===== src/rtl/io_freeze_sequencer_pkg.sv =====
// Shared encodings, default widths and zero-extension helper for the I/O freeze sequencer.
package io_seq_pkg;

  localparam logic [1:0] ST_IDLE     = 2'd0;
  localparam logic [1:0] ST_WAIT_IN  = 2'd1;
  localparam logic [1:0] ST_WAIT_OUT = 2'd2;
  localparam logic [1:0] ST_RELEASE  = 2'd3;

  localparam int DATA_W_DEF     = 32;
  localparam int SW_W_DEF       = 16;
  localparam int CNT_W_DEF      = 16;
  localparam int DEB_CYCLES_DEF = 500000;
  localparam int ZEXT_MAX_W     = 64;

  // Keep only the low w bits of v; callers cast to their own width.
  function automatic logic [ZEXT_MAX_W-1:0] zext(input logic [ZEXT_MAX_W-1:0] v,
                                                 input int unsigned w);
    logic [ZEXT_MAX_W-1:0] m;
    m = (w >= ZEXT_MAX_W) ? '1 : ((ZEXT_MAX_W'(1) << w) - ZEXT_MAX_W'(1));
    return v & m;
  endfunction

endpackage


===== src/rtl/io_freeze_sequencer_if.sv =====
// Control-unit / user-I/O bundle seen by the freeze sequencer.
interface io_freeze_sequencer_if #(
  parameter int DATA_W = 32,
  parameter int SW_W   = 16,
  parameter int CNT_W  = 16
);
  logic              req_in;
  logic              req_out;
  logic              botao;
  logic [SW_W-1:0]   switches;
  logic [DATA_W-1:0] out_data;
  logic              congela;
  logic [DATA_W-1:0] in_data;
  logic              in_we;
  logic [DATA_W-1:0] disp_reg;
  logic [CNT_W-1:0]  io_count;
  logic              conflict;

  modport master (
    output req_in, req_out, botao, switches, out_data,
    input  congela, in_data, in_we, disp_reg, io_count, conflict
  );

  modport slave (
    input  req_in, req_out, botao, switches, out_data,
    output congela, in_data, in_we, disp_reg, io_count, conflict
  );
endinterface


===== src/rtl/io_freeze_sequencer_key_conditioner.sv =====
// Enter-key conditioner: 2-FF synchroniser, optional debounce (IO_DEBOUNCE_EN), rising-edge pulse.
module key_conditioner #(
  parameter int DEB_CYCLES = 500000
) (
  input  logic clk,
  input  logic reset,
  input  logic i_key,
  output logic o_press
);
  logic r_sync1, r_sync2, r_prev;
  logic w_key_q;

  // History resets high so a key held through reset is never taken as a press.
  always_ff @(posedge clk or posedge reset) begin
    if (reset) begin
      r_sync1 <= 1'b1;
      r_sync2 <= 1'b1;
    end else begin
      r_sync1 <= i_key;
      r_sync2 <= r_sync1;
    end
  end

`ifdef IO_DEBOUNCE_EN
  localparam int DCW = $clog2(DEB_CYCLES + 1);
  logic [DCW-1:0] r_cnt;
  logic           r_key_q;

  // Flip only after DEB_CYCLES consecutive samples disagreeing with the current level.
  always_ff @(posedge clk or posedge reset) begin
    if (reset) begin
      r_cnt   <= '0;
      r_key_q <= 1'b1;
    end else if (r_sync2 == r_key_q) begin
      r_cnt <= '0;
    end else if (r_cnt == DCW'(DEB_CYCLES - 1)) begin
      r_cnt   <= '0;
      r_key_q <= r_sync2;
    end else begin
      r_cnt <= r_cnt + DCW'(1);
    end
  end

  assign w_key_q = r_key_q;
`else
  assign w_key_q = r_sync2;
`endif

  always_ff @(posedge clk or posedge reset) begin
    if (reset) r_prev <= 1'b1;
    else       r_prev <= w_key_q;
  end

  assign o_press = w_key_q & ~r_prev;
endmodule


===== src/rtl/io_freeze_sequencer.sv =====
// Freezes the core on IN/OUT until a fresh Enter press, then releases it for one commit cycle.
// Enter debounce is enabled by defining IO_DEBOUNCE_EN.
module io_freeze_sequencer
  import io_seq_pkg::*;
#(
  parameter int DATA_W     = DATA_W_DEF,
  parameter int SW_W       = SW_W_DEF,
  parameter int CNT_W      = CNT_W_DEF,
  parameter int DEB_CYCLES = DEB_CYCLES_DEF
) (
  input logic            clk,
  input logic            reset,
  io_freeze_sequencer_if.slave bus
);
  logic [1:0]        r_state;
  logic [DATA_W-1:0] r_in_data;
  logic              r_in_we;
  logic [DATA_W-1:0] r_disp;
  logic [CNT_W-1:0]  r_count;
  logic              r_conflict;
  logic              w_press;
  logic [DATA_W-1:0] w_sw_ext;

  key_conditioner #(.DEB_CYCLES(DEB_CYCLES)) u_key (
    .clk     (clk),
    .reset   (reset),
    .i_key   (bus.botao),
    .o_press (w_press)
  );

  assign w_sw_ext = DATA_W'(zext(ZEXT_MAX_W'(bus.switches), SW_W));

  // Presses outside WAIT_* are dropped, so a key already high on entry needs a re-press.
  always_ff @(posedge clk or posedge reset) begin
    if (reset) begin
      r_state    <= ST_IDLE;
      r_in_data  <= '0;
      r_in_we    <= 1'b0;
      r_disp     <= '0;
      r_count    <= '0;
      r_conflict <= 1'b0;
    end else begin
      r_in_we <= 1'b0;
      case (r_state)
        ST_IDLE: begin
          if (bus.req_in) begin
            r_state <= ST_WAIT_IN;
            if (bus.req_out) r_conflict <= 1'b1;
          end else if (bus.req_out) begin
            r_state <= ST_WAIT_OUT;
            r_disp  <= bus.out_data;
          end
        end
        ST_WAIT_IN: begin
          if (w_press) begin
            r_in_data <= w_sw_ext;
            r_in_we   <= 1'b1;
            r_count   <= r_count + CNT_W'(1);
            r_state   <= ST_RELEASE;
          end
        end
        ST_WAIT_OUT: begin
          if (w_press) begin
            r_count <= r_count + CNT_W'(1);
            r_state <= ST_RELEASE;
          end
        end
        default: r_state <= ST_IDLE;
      endcase
    end
  end

  assign bus.congela  = (r_state == ST_WAIT_IN) || (r_state == ST_WAIT_OUT);
  assign bus.in_data  = r_in_data;
  assign bus.in_we    = r_in_we;
  assign bus.disp_reg = r_disp;
  assign bus.io_count = r_count;
  assign bus.conflict = r_conflict;
endmodule


===== src/flat_wrapper.sv =====
// flat-port wrapper written by rule: the top's interface ports become plain ports
module io_freeze_sequencer_flat import io_seq_pkg::*;
#(
  parameter int DATA_W     = DATA_W_DEF,
  parameter int SW_W       = SW_W_DEF,
  parameter int CNT_W      = CNT_W_DEF,
  parameter int DEB_CYCLES = DEB_CYCLES_DEF
)
  (clk, reset, bus_req_in, bus_req_out, bus_botao, bus_switches, bus_out_data, bus_congela, bus_in_data, bus_in_we, bus_disp_reg, bus_io_count, bus_conflict);
  io_freeze_sequencer_if #(.DATA_W(DATA_W), .SW_W(SW_W), .CNT_W(CNT_W)) bus_i ();
  input logic clk;
  input logic reset;
  input wire logic [$bits(bus_i.req_in)-1:0] bus_req_in;
  input wire logic [$bits(bus_i.req_out)-1:0] bus_req_out;
  input wire logic [$bits(bus_i.botao)-1:0] bus_botao;
  input wire logic [$bits(bus_i.switches)-1:0] bus_switches;
  input wire logic [$bits(bus_i.out_data)-1:0] bus_out_data;
  output wire logic [$bits(bus_i.congela)-1:0] bus_congela;
  output wire logic [$bits(bus_i.in_data)-1:0] bus_in_data;
  output wire logic [$bits(bus_i.in_we)-1:0] bus_in_we;
  output wire logic [$bits(bus_i.disp_reg)-1:0] bus_disp_reg;
  output wire logic [$bits(bus_i.io_count)-1:0] bus_io_count;
  output wire logic [$bits(bus_i.conflict)-1:0] bus_conflict;
  assign bus_i.req_in = bus_req_in;
  assign bus_i.req_out = bus_req_out;
  assign bus_i.botao = bus_botao;
  assign bus_i.switches = bus_switches;
  assign bus_i.out_data = bus_out_data;
  assign bus_congela = bus_i.congela;
  assign bus_in_data = bus_i.in_data;
  assign bus_in_we = bus_i.in_we;
  assign bus_disp_reg = bus_i.disp_reg;
  assign bus_io_count = bus_i.io_count;
  assign bus_conflict = bus_i.conflict;
  io_freeze_sequencer #(.DATA_W(DATA_W), .SW_W(SW_W), .CNT_W(CNT_W), .DEB_CYCLES(DEB_CYCLES)) u_core (.clk(clk), .reset(reset), .bus(bus_i));
endmodule

===== config.mk =====
export PLATFORM = asap7
export DESIGN_NAME = io_freeze_sequencer_flat
export DESIGN_NICKNAME = d
export VERILOG_FILES = /design/src/rtl/io_freeze_sequencer_pkg.sv /design/src/rtl/io_freeze_sequencer_if.sv /design/src/rtl/io_freeze_sequencer_key_conditioner.sv /design/src/rtl/io_freeze_sequencer.sv /design/src/flat_wrapper.sv
export SDC_FILE = /design/constraint.sdc
export NUM_CORES = 1
export LEC_CHECK = 0
export ABC_AREA = 0
export BUFFER_PORTS_ARGS = -buffer_cell BUFx2_ASAP7_75t_R
export CAP_MARGIN = 30
export CORE_MARGIN = 1
export CORE_UTILIZATION = 52
export CORNER = WC
export CTS_BUF_LIST = BUFx4_ASAP7_75t_R
export DETAILED_ROUTE_END_ITERATION = 6
export HOLD_SLACK_MARGIN = 2.0
export PLACE_DENSITY_LB_ADDON = 0.05
export SLEW_MARGIN = 40
export SYNTH_ARGS = -nofsm -noshare
export SYNTH_HDL_FRONTEND = slang
export SYNTH_SLANG_ARGS = --single-unit

===== constraint.sdc =====
# times in ps, capacitances in fF
create_clock -name clk -period 628 [get_ports clk]
set_clock_uncertainty 20 [all_clocks]
set_input_delay 0 -clock clk [delete_from_list [all_inputs] [get_ports clk]]
set_output_delay 0 -clock clk [all_outputs]
set_load 1 [all_outputs]

==> flow_summary.toml, run 1 <==
[flow_run]
drv_cap = 0

[global_route]
track_usage_pct = 9.78
grt_max_degree = 35
grt_remaining_overflow = 0
grt_pass1_vias = 3709
grt_use_m3_pct = 19.9
grt_util_m4_pct = 3.58
grt_use_m2_pct = 19.9
grt_busiest_layer = "M3"
grt_pass1_wl_um = 1690

[route]
drc = 0
drt_pass1_iterations = 2
postRouteAntennaNets = 0
drt_iter0_markers = 95
routedWlPerCell_um = 1.66
wirelength_um = 1290
vias = 4221
vias_per_cell = 5.46

[floorplanning]
coreArea_um2 = 86.8
die_area_um2 = 132
die_w_um = 11.5
io_pins = 136
rows = 34
die_height_um = 11.5
start_util_pct = 54.0

[finish]
fin_area_um2 = 75.6
area_growth_syn_to_layout_pct = 61.3
fin_util_pct = 87.1
layout-drive-gt1-share_pct = 59.1
layout_common_cells = "308 x BUFx2, 73 x INVx1, 71 x DFFASRHQNx1, 71 x TIEHIx1, 48 x OA21x2"
layout_commonest_cell = "BUFx2"
register_area_um2 = 26.9
fillers = 329
largest_reg_flops = 32
multiInputGateArea_um2 = 14.5
stdcell_count = 773
final_nets = 754
insertedDiodeCount = 0

[sta]
report.final.slew_viol_count = 0
fmax_ghz = 1.94
period_share_pct = 82.2
setup_viol_count_final = 0
fin_crit_ps = 516
rsz0062_at_grt = "no"
final_hold_viol_count = 0
slew_headroom_pct = 65.3
finalSetupTns_ps = 0
worstMarginPinSlew_ps = 111

[synth]
synth_comb_area_leader = "simple AND/OR/NAND/NOR gates"
yosysWarnings = 1
synth_seq_cells = 71
yosysUniqueCellTypes = 22
synth-compound-area-share_pct = 11.9
synth_fa_ha_area_share_pct = 0
synth.avg_cell_area_um2 = 0.149
yosysSeqAreaShare_pct = 57.4
synth_cells = 315
synthSimpleGateAreaFrac_pct = 14.1
syn_area_um2 = 46.9
synth_xor_area_share_pct = 4.92

[setup_path]
required_ps = 670
end_kind = "flip-flop"
critPathLaunchType = "flip-flop"
crit_arrival_ps = 559
critPathKind = "flip-flop to flip-flop"
path_max_fanout = 9

[cts]
cts_tree = "done"
ctsResizeCount = 0
clkSinkCount = 71
numCtsBuffers = 9
clk_pin_slew_ps = 32
cts_max_level = 3
ctsHoldBuffers = 120
insertion_delay_ps = 90
root_buffer = "BUFx4"
cts_setup_buffers = 0
clk_path_buf_depth = 2

[min_path]
min_path_type = "input pin to flip-flop"

[placed_design]
numPortBuffers = 119
dpl_cell_area_um2 = 60.6
dp_hpwl_um = 720
place_inst = 571
place_congestion = 0.522

[outcome]
outcome = "completed"

[pwr]
power_leakage_nw = 769
power.density_nw_per_um2 = 6380
irDropWorstVdd_mv = 2.64
[report_power, final]
part	internal, mW	total [mW]	switching, mW
combinational	0.137	0.229	0.0913
sequential	0.163	0.194	0.0310
clock	0.0244	0.0597	0.0353
total	0.324	0.483	0.158
[worst paths after layout]
| check | startpoint | endpoint | slack [ps] | cells after the start |
|---|---|---|---|---|
| setup / recovery | u_core.r_state[1] | u_core.bus.io_count[15] | 112 | 5 |
| hold / removal | bus_out_data[17] | u_core.bus.disp_reg[17] | 3 | 5 |
| setup reg to reg | u_core.r_state[1] | u_core.bus.io_count[15] | 112 | 5 |
| hold reg to reg | u_core.u_key.r_sync1 | u_core.u_key.r_sync2 | 48 | 1 |
| max in group asynchronous | reset | u_core.bus.io_count[8] | 408 | 8 |
| min in group asynchronous | reset | u_core.bus.io_count[15] | 7 | 6 |
[cell families after synthesis]
logic type | Yosys count
other cells | 2
compound gates | 54
buf+inv | 101
simple gates | 73
xor+xnor | 14
flops | 71
[per-stage QoR]
stage                     setup slack (ps)  hold WS [ps]  power [mW]
after detailed placement               111         -12.7       0.373
final                                  112          3.30       0.483
after global routing                  98.7          2.40       0.498
after global placement                 118         -13.2       0.367
after floorplan                        137         -38.9       0.310
after CTS                              111         -60.4       0.466
[worst max-delay path, stage by stage (launching register included)]
cell         delay, ps
DFFASRHQNx1        133
XNOR2x1             50
OR4x2               91
OR3x1               86
OR5x1               89
XNOR2x1             20
[synth_stat cells]
master | instances | area (µm²)
TIELOx1 | 1 | 0.0437
BUFx2 | 25 | 1.82
OR4x2 | 4 | 0.467
AND4x2 | 1 | 0.117
OAI21x1 | 4 | 0.467
BUFx6f | 2 | 0.292
DFFASRHQNx1 | 71 | 26.9
XNOR2x2 | 10 | 1.60
OA21x2 | 48 | 4.90
NOR2x1 | 2 | 0.175
TIEHIx1 | 1 | 0.0437
AND2x2 | 3 | 0.262
XNOR2x1 | 4 | 0.700
OR5x1 | 1 | 0.117
OR2x2 | 17 | 1.49
AND3x1 | 2 | 0.175
OR4x1 | 3 | 0.306
NAND2x1 | 33 | 2.89
INVx1 | 74 | 3.24
OR3x1 | 7 | 0.612
OA22x2 | 1 | 0.146
AO21x1 | 1 | 0.0875
[per-layer routing]
| metal | routed length, µm | vias up |
|---|---|---|
| M1 | - | 1606 |
| M2 | 388 | 2194 |
| M3 | 689 | 340 |
| M4 | 130 | 81 |
| M5 | 77 | 0 |
| M6 | 0 | 0 |
| M7 | 0 | - |
[cell type report]
| cell class | instances | area share [%] |
|---|---|---|
| tie | 87 | 5.03 |
| sequential | 71 | 35.6 |
| clock buffer | 10 | 1.35 |
| clock inverter | 5 | 0.424 |
| tap | 68 | 2.62 |
| inverter | 74 | 4.34 |
| multi-input combinational | 141 | 19.2 |
| timing repair buffer | 317 | 31.4 |
Power figures use the tool's default switching activity.
==> run 2: changes to the inputs <==
==> constraint.sdc (replaced) <==
# times in ps, capacitances in fF
create_clock -name clk -period 525 [get_ports clk]
set_clock_uncertainty 20 [all_clocks]
set_input_delay 0 -clock clk [delete_from_list [all_inputs] [get_ports clk]]
set_output_delay 0 -clock clk [all_outputs]
set_load 1 [all_outputs]
==> run 2 against run 1 <==
Final cell count increased by 0.52%. Routed wire length decreased by 6.5%. First-iteration DRC count decreased by 36%. Global-route usage about the same. Count of clock-buffer cells in the layout decreased by 1. Total power increased by 19%. Hold slack improved by 4.2 ps. Critical path depth unchanged. Worst setup slack got worse by 71 ps. Non-clock buffer count increased by 4. Critical endpoint unchanged. Highest routed layer unchanged.
==> flow_summary.toml, run 2 (synthesized netlist as in run 1, its figures left out) <==
[global_route]
grt_util_m4_pct = 3.01
grt_remaining_overflow = 0
grt_use_m2_pct = 19.6
grt_pass1_vias = 3835
track_usage_pct = 9.77
grt_use_m3_pct = 20.4
grt_max_degree = 65
grt_pass1_wl_um = 1710
grt_busiest_layer = "M3"

[sta]
setup_viol_count_final = 0
period_share_pct = 92.3
report.final.slew_viol_count = 0
slew_headroom_pct = 50.1
fmax_ghz = 2.06
final_hold_viol_count = 0
fin_crit_ps = 485
finalSetupTns_ps = 0
worstMarginPinSlew_ps = 160
rsz0062_at_grt = "no"

[pwr]
irDropWorstVdd_mv = 2.73
power.density_nw_per_um2 = 7580
total_power_mw = 0.572
power_leakage_nw = 758

[floorplanning]
die_height_um = 11.5
start_util_pct = 54.0
rows = 34
die_area_um2 = 132
io_pins = 136
die_w_um = 11.5
coreArea_um2 = 86.8

[setup_path]
path_max_fanout = 9
crit_top_cell = "XNOR2x1"
path_delay_family = "simple AND/OR/NAND/NOR gates"
end_kind = "flip-flop"
required_ps = 568
path_cells = "XNOR2x1 -> OR4x2 -> OR3x1 -> OR5x1 -> XNOR2x1"
crit_arrival_ps = 527
critPathLaunchType = "flip-flop"
critPathKind = "flip-flop to flip-flop"
crit_slowest_cell = "DFFASRHQNx1"
timing.critical_path.buf_inv = 0
max_stage_delay_ps = 108

[finish]
final_nets = 758
area_growth_syn_to_layout_pct = 61.0
insertedDiodeCount = 0
layout_commonest_cell = "BUFx2"
fillers = 338
layout_common_cells = "316 x BUFx2, 73 x INVx1, 71 x DFFASRHQNx1, 71 x TIEHIx1, 48 x OA21x2"
layout-drive-gt1-share_pct = 59.4
largest_reg_flops = 32

[cts]
clk_path_buf_depth = 2
cts_tree = "done"
insertion_delay_ps = 91
clk_pin_slew_ps = 34
cts_setup_buffers = 0
clkSinkCount = 71
numCtsBuffers = 9
root_buffer = "BUFx4"
ctsHoldBuffers = 117
cts_max_level = 3

[route]
drt_iter0_markers = 61
drc = 0
routedWlPerCell_um = 1.55
vias = 4163
postRouteAntennaNets = 0
drt_pass1_iterations = 2
vias_per_cell = 5.36
wirelength_um = 1200

[placed_design]
place_congestion = 0.521
numPortBuffers = 119
dp_hpwl_um = 690

[outcome]
outcome = "completed"

[min_path]
min_path_type = "input pin to flip-flop"

[flow_run]
drv_cap = 0
-- run 2: worst min-delay path, delay by kind of cell --
| family | cells | cell delay (ps) |
|---|---|---|
| and+or+nand+nor | 2 | 59 |
| buffers and inverters | 3 | 84 |
-- run 2: per-layer routing --
layer	share of wire, %	wire [µm]
M2	30	366
M3	52	624
M4	11	137
M5	6.1	73
M6	0	0
M7	0	0
-- run 2: cell type report --
class / instances / area [µm²] / share of cell area [%]
flip-flops and latches: 71 / 26.9 / 35.7
well taps: 68 / 1.98 / 2.63
multi-input cells: 141 / 14.5 / 19.2
inverters: 74 / 3.28 / 4.35
clock inverters: 6 / 0.452 / 0.599
tie cells: 87 / 3.81 / 5.04
repair buffers: 321 / 23.6 / 31.3
clock buffers: 9 / 0.919 / 1.22
-- run 2: report_power, final --
group	switching (mW)	internal (mW)	leakage (nW)
Clock	0.0441	0.0278	21.6
Combinational	0.109	0.163	559
Sequential	0.0328	0.195	178
Total	0.186	0.386	758
-- run 2: path summary, 6_finish.rpt --
path                                       from                       to  slack (ps)  cells past startpoint
hold reg to reg            u_core.u_key.r_sync1     u_core.u_key.r_sync2          50                      1
setup / recovery              u_core.r_state[0]  u_core.bus.io_count[15]          40                      5
max in group asynchronous                 reset  u_core.bus.disp_reg[20]         354                      8
setup reg to reg              u_core.r_state[0]  u_core.bus.io_count[15]          40                      5
hold / removal                       bus_req_in      u_core.bus.conflict           8                      5
min in group asynchronous                 reset     u_core.u_key.r_sync1          24                      7
-- run 2: stage by stage --
stage | cell area, µm² | setup slack (ps) | cells | hold WS (ps) | utilization [%]
CTS | 69.8 | 40.4 | 699 | -62.4 | 80.4
floorplan | 50.6 | 34.1 | 400 | -38.9 | -
global placement | 59.6 | 48.7 | 565 | -13.0 | 68.7
global route | 75.5 | 26.2 | 777 | 3.70 | 87.0
finish | 75.5 | 40.4 | 777 | 7.51 | 87.0
detailed placement | 59.8 | 42.2 | 567 | -13.0 | 68.9
==> run 3: changes to the inputs <==
--- a/config.mk
+++ b/config.mk
@@ -8,10 +8,13 @@
 export ABC_AREA = 0
 export BUFFER_PORTS_ARGS = -buffer_cell BUFx2_ASAP7_75t_R
 export CAP_MARGIN = 30
+export CELL_PAD_IN_SITES_DETAIL_PLACEMENT = 2
+export CELL_PAD_IN_SITES_GLOBAL_PLACEMENT = 2
 export CORE_MARGIN = 1
-export CORE_UTILIZATION = 52
+export CORE_UTILIZATION = 33
 export CORNER = WC
 export CTS_BUF_LIST = BUFx4_ASAP7_75t_R
+export CTS_CLUSTER_SIZE = 8
 export DETAILED_ROUTE_END_ITERATION = 6
 export HOLD_SLACK_MARGIN = 2.0
 export PLACE_DENSITY_LB_ADDON = 0.05
==> run 3 against run 2 <==
Cell area up 0.97%. Critical path type unchanged. Highest routed layer unchanged. Die area up 47%. Critical endpoint unchanged. Sequential power about the same. Maximum frequency down 1.0%. Combinational power up 4%. Largest power group unchanged.
==> flow_summary.toml, run 3 (synthesized netlist as in run 1, its figures left out) <==
[floorplanning]
die_area_um2 = 194
start_util_pct = 34.0
die_w_um = 13.9
coreArea_um2 = 138
io_pins = 136
die_height_um = 13.9
rows = 43

[sta]
holdWs_ps = 12.7
fmax_ghz = 2.04
rsz0062_at_grt = "no"
final_hold_viol_count = 0
report.final.slew_viol_count = 0
finalSetupTns_ps = 0
final.setup.worst_slack_ps = 35.4
setup_viol_count_final = 0
worstMarginPinSlew_ps = 157
period_share_pct = 93.3
slew_headroom_pct = 50.9
fin_crit_ps = 490

[min_path]
min_path_type = "input pin to flip-flop"

[route]
vias_per_cell = 5.53
vias = 4416
drt_iter0_markers = 76
routedWlPerCell_um = 2.14
drc = 0
wirelength_um = 1710
postRouteAntennaNets = 0
drt_pass1_iterations = 3

[finish]
fillers = 1094
layout_common_cells = "318 x BUFx2, 73 x INVx1, 71 x DFFASRHQNx1, 71 x TIEHIx1, 48 x OA21x2"
layout_commonest_cell = "BUFx2"
final_nets = 760
largest_reg_flops = 32
fin_util_pct = 55.2
layout-drive-gt1-share_pct = 59.6
insertedDiodeCount = 0
multiInputGateArea_um2 = 14.5
area_growth_syn_to_layout_pct = 62.6
register_area_um2 = 26.9

[cts]
insertion_delay_ps = 93
cts_tree = "done"
clk_path_buf_depth = 2
numCtsBuffers = 9
clk_pin_slew_ps = 33
clkSinkCount = 71
cts_max_level = 3
root_buffer = "BUFx4"

[setup_path]
crit_arrival_ps = 533
end_kind = "flip-flop"
path_max_fanout = 9
critPathLaunchType = "flip-flop"
required_ps = 568
critPathKind = "flip-flop to flip-flop"

[placed_design]
dp_worst_setup_slack_ps = 39.3
place_congestion = 0.527
numPortBuffers = 119
dp_hpwl_um = 784

[global_route]
track_usage_pct = 8.53
grt_remaining_overflow = 0
grt_pass1_wl_um = 2070
grt_max_degree = 65
grt_pass1_vias = 4165

[outcome]
outcome = "completed"

[flow_run]
drv_cap = 0

[pwr]
power_leakage_nw = 763
irDropWorstVdd_mv = 2.39
power.density_nw_per_um2 = 7740
## run 3: cell types whose count changed in the layout (fill, tap and decap cells not counted)
cell   previous run  this run
BUFx3             3         2
BUFx2           316       318
INVx5             0         1
BUFx5             0         1
INVx4             4         1
INVx3             1         2
INVx2             2         4
## run 3: worst max-delay path: stages, from the launching register on
cell and delay, ps:
DFFASRHQNx1 107, XNOR2x1 45, OR4x2 89, OR3x1 87, OR5x1 90, XNOR2x1 21
## run 3: layout make-up
type                            count  share of cell area [%]
Clock buffer                        9                    1.21
Clock inverter                      7                   0.632
Inverter                           74                    4.31
Multi-Input combinational cell    141                    19.0
Sequential cell                    71                    35.3
Tap cell                           86                    3.29
Tie cell                           87                    5.00
Timing Repair Buffer              323                    31.2
## run 3: path summary, 6_finish.rpt
path                       slack (ps)                  from                      end  cells after the start
min in group asynchronous          28                 reset     u_core.u_key.r_sync1                      7
setup / recovery                   35     u_core.r_state[0]  u_core.bus.io_count[15]                      5
hold / removal                     13            bus_req_in        u_core.r_state[1]                      6
max in group asynchronous         347                 reset        u_core.r_state[0]                      8
setup reg to reg                   35     u_core.r_state[0]  u_core.bus.io_count[15]                      5
hold reg to reg                    49  u_core.u_key.r_sync1     u_core.u_key.r_sync2                      1
## run 3: what timing repair did
action	4_1_cts	5_1_grt
setup endpoints to repair	0	0
endpoints found under the hold margin	101	46
hold buffers	123	73
setup buffers	0	0
## run 3: where the power goes
part           switching, mW  leakage, nW  internal, mW
registers             0.0360          178         0.195
clock network         0.0474         21.6        0.0279
logic                  0.119          563         0.163
## run 3: metal layers
layer  up-vias  track usage (%)  routed length (µm)
M1        1620                -                   -
M2        2438             17.0                 583
M3         272             18.2                 926
M4          86             2.44                 117
M5           0             4.09                  78
M6           0                0                   0
M7           -                0                   0
## run 3: through the flow
step	cells	power, mW	cell area [µm²]
after floorplan	400	0.371	50.6
after global placement	584	0.444	60.2
after detailed placement	586	0.448	60.4
after CTS	725	0.565	70.9
after global routing	798	0.613	76.2
final	798	0.589	76.2
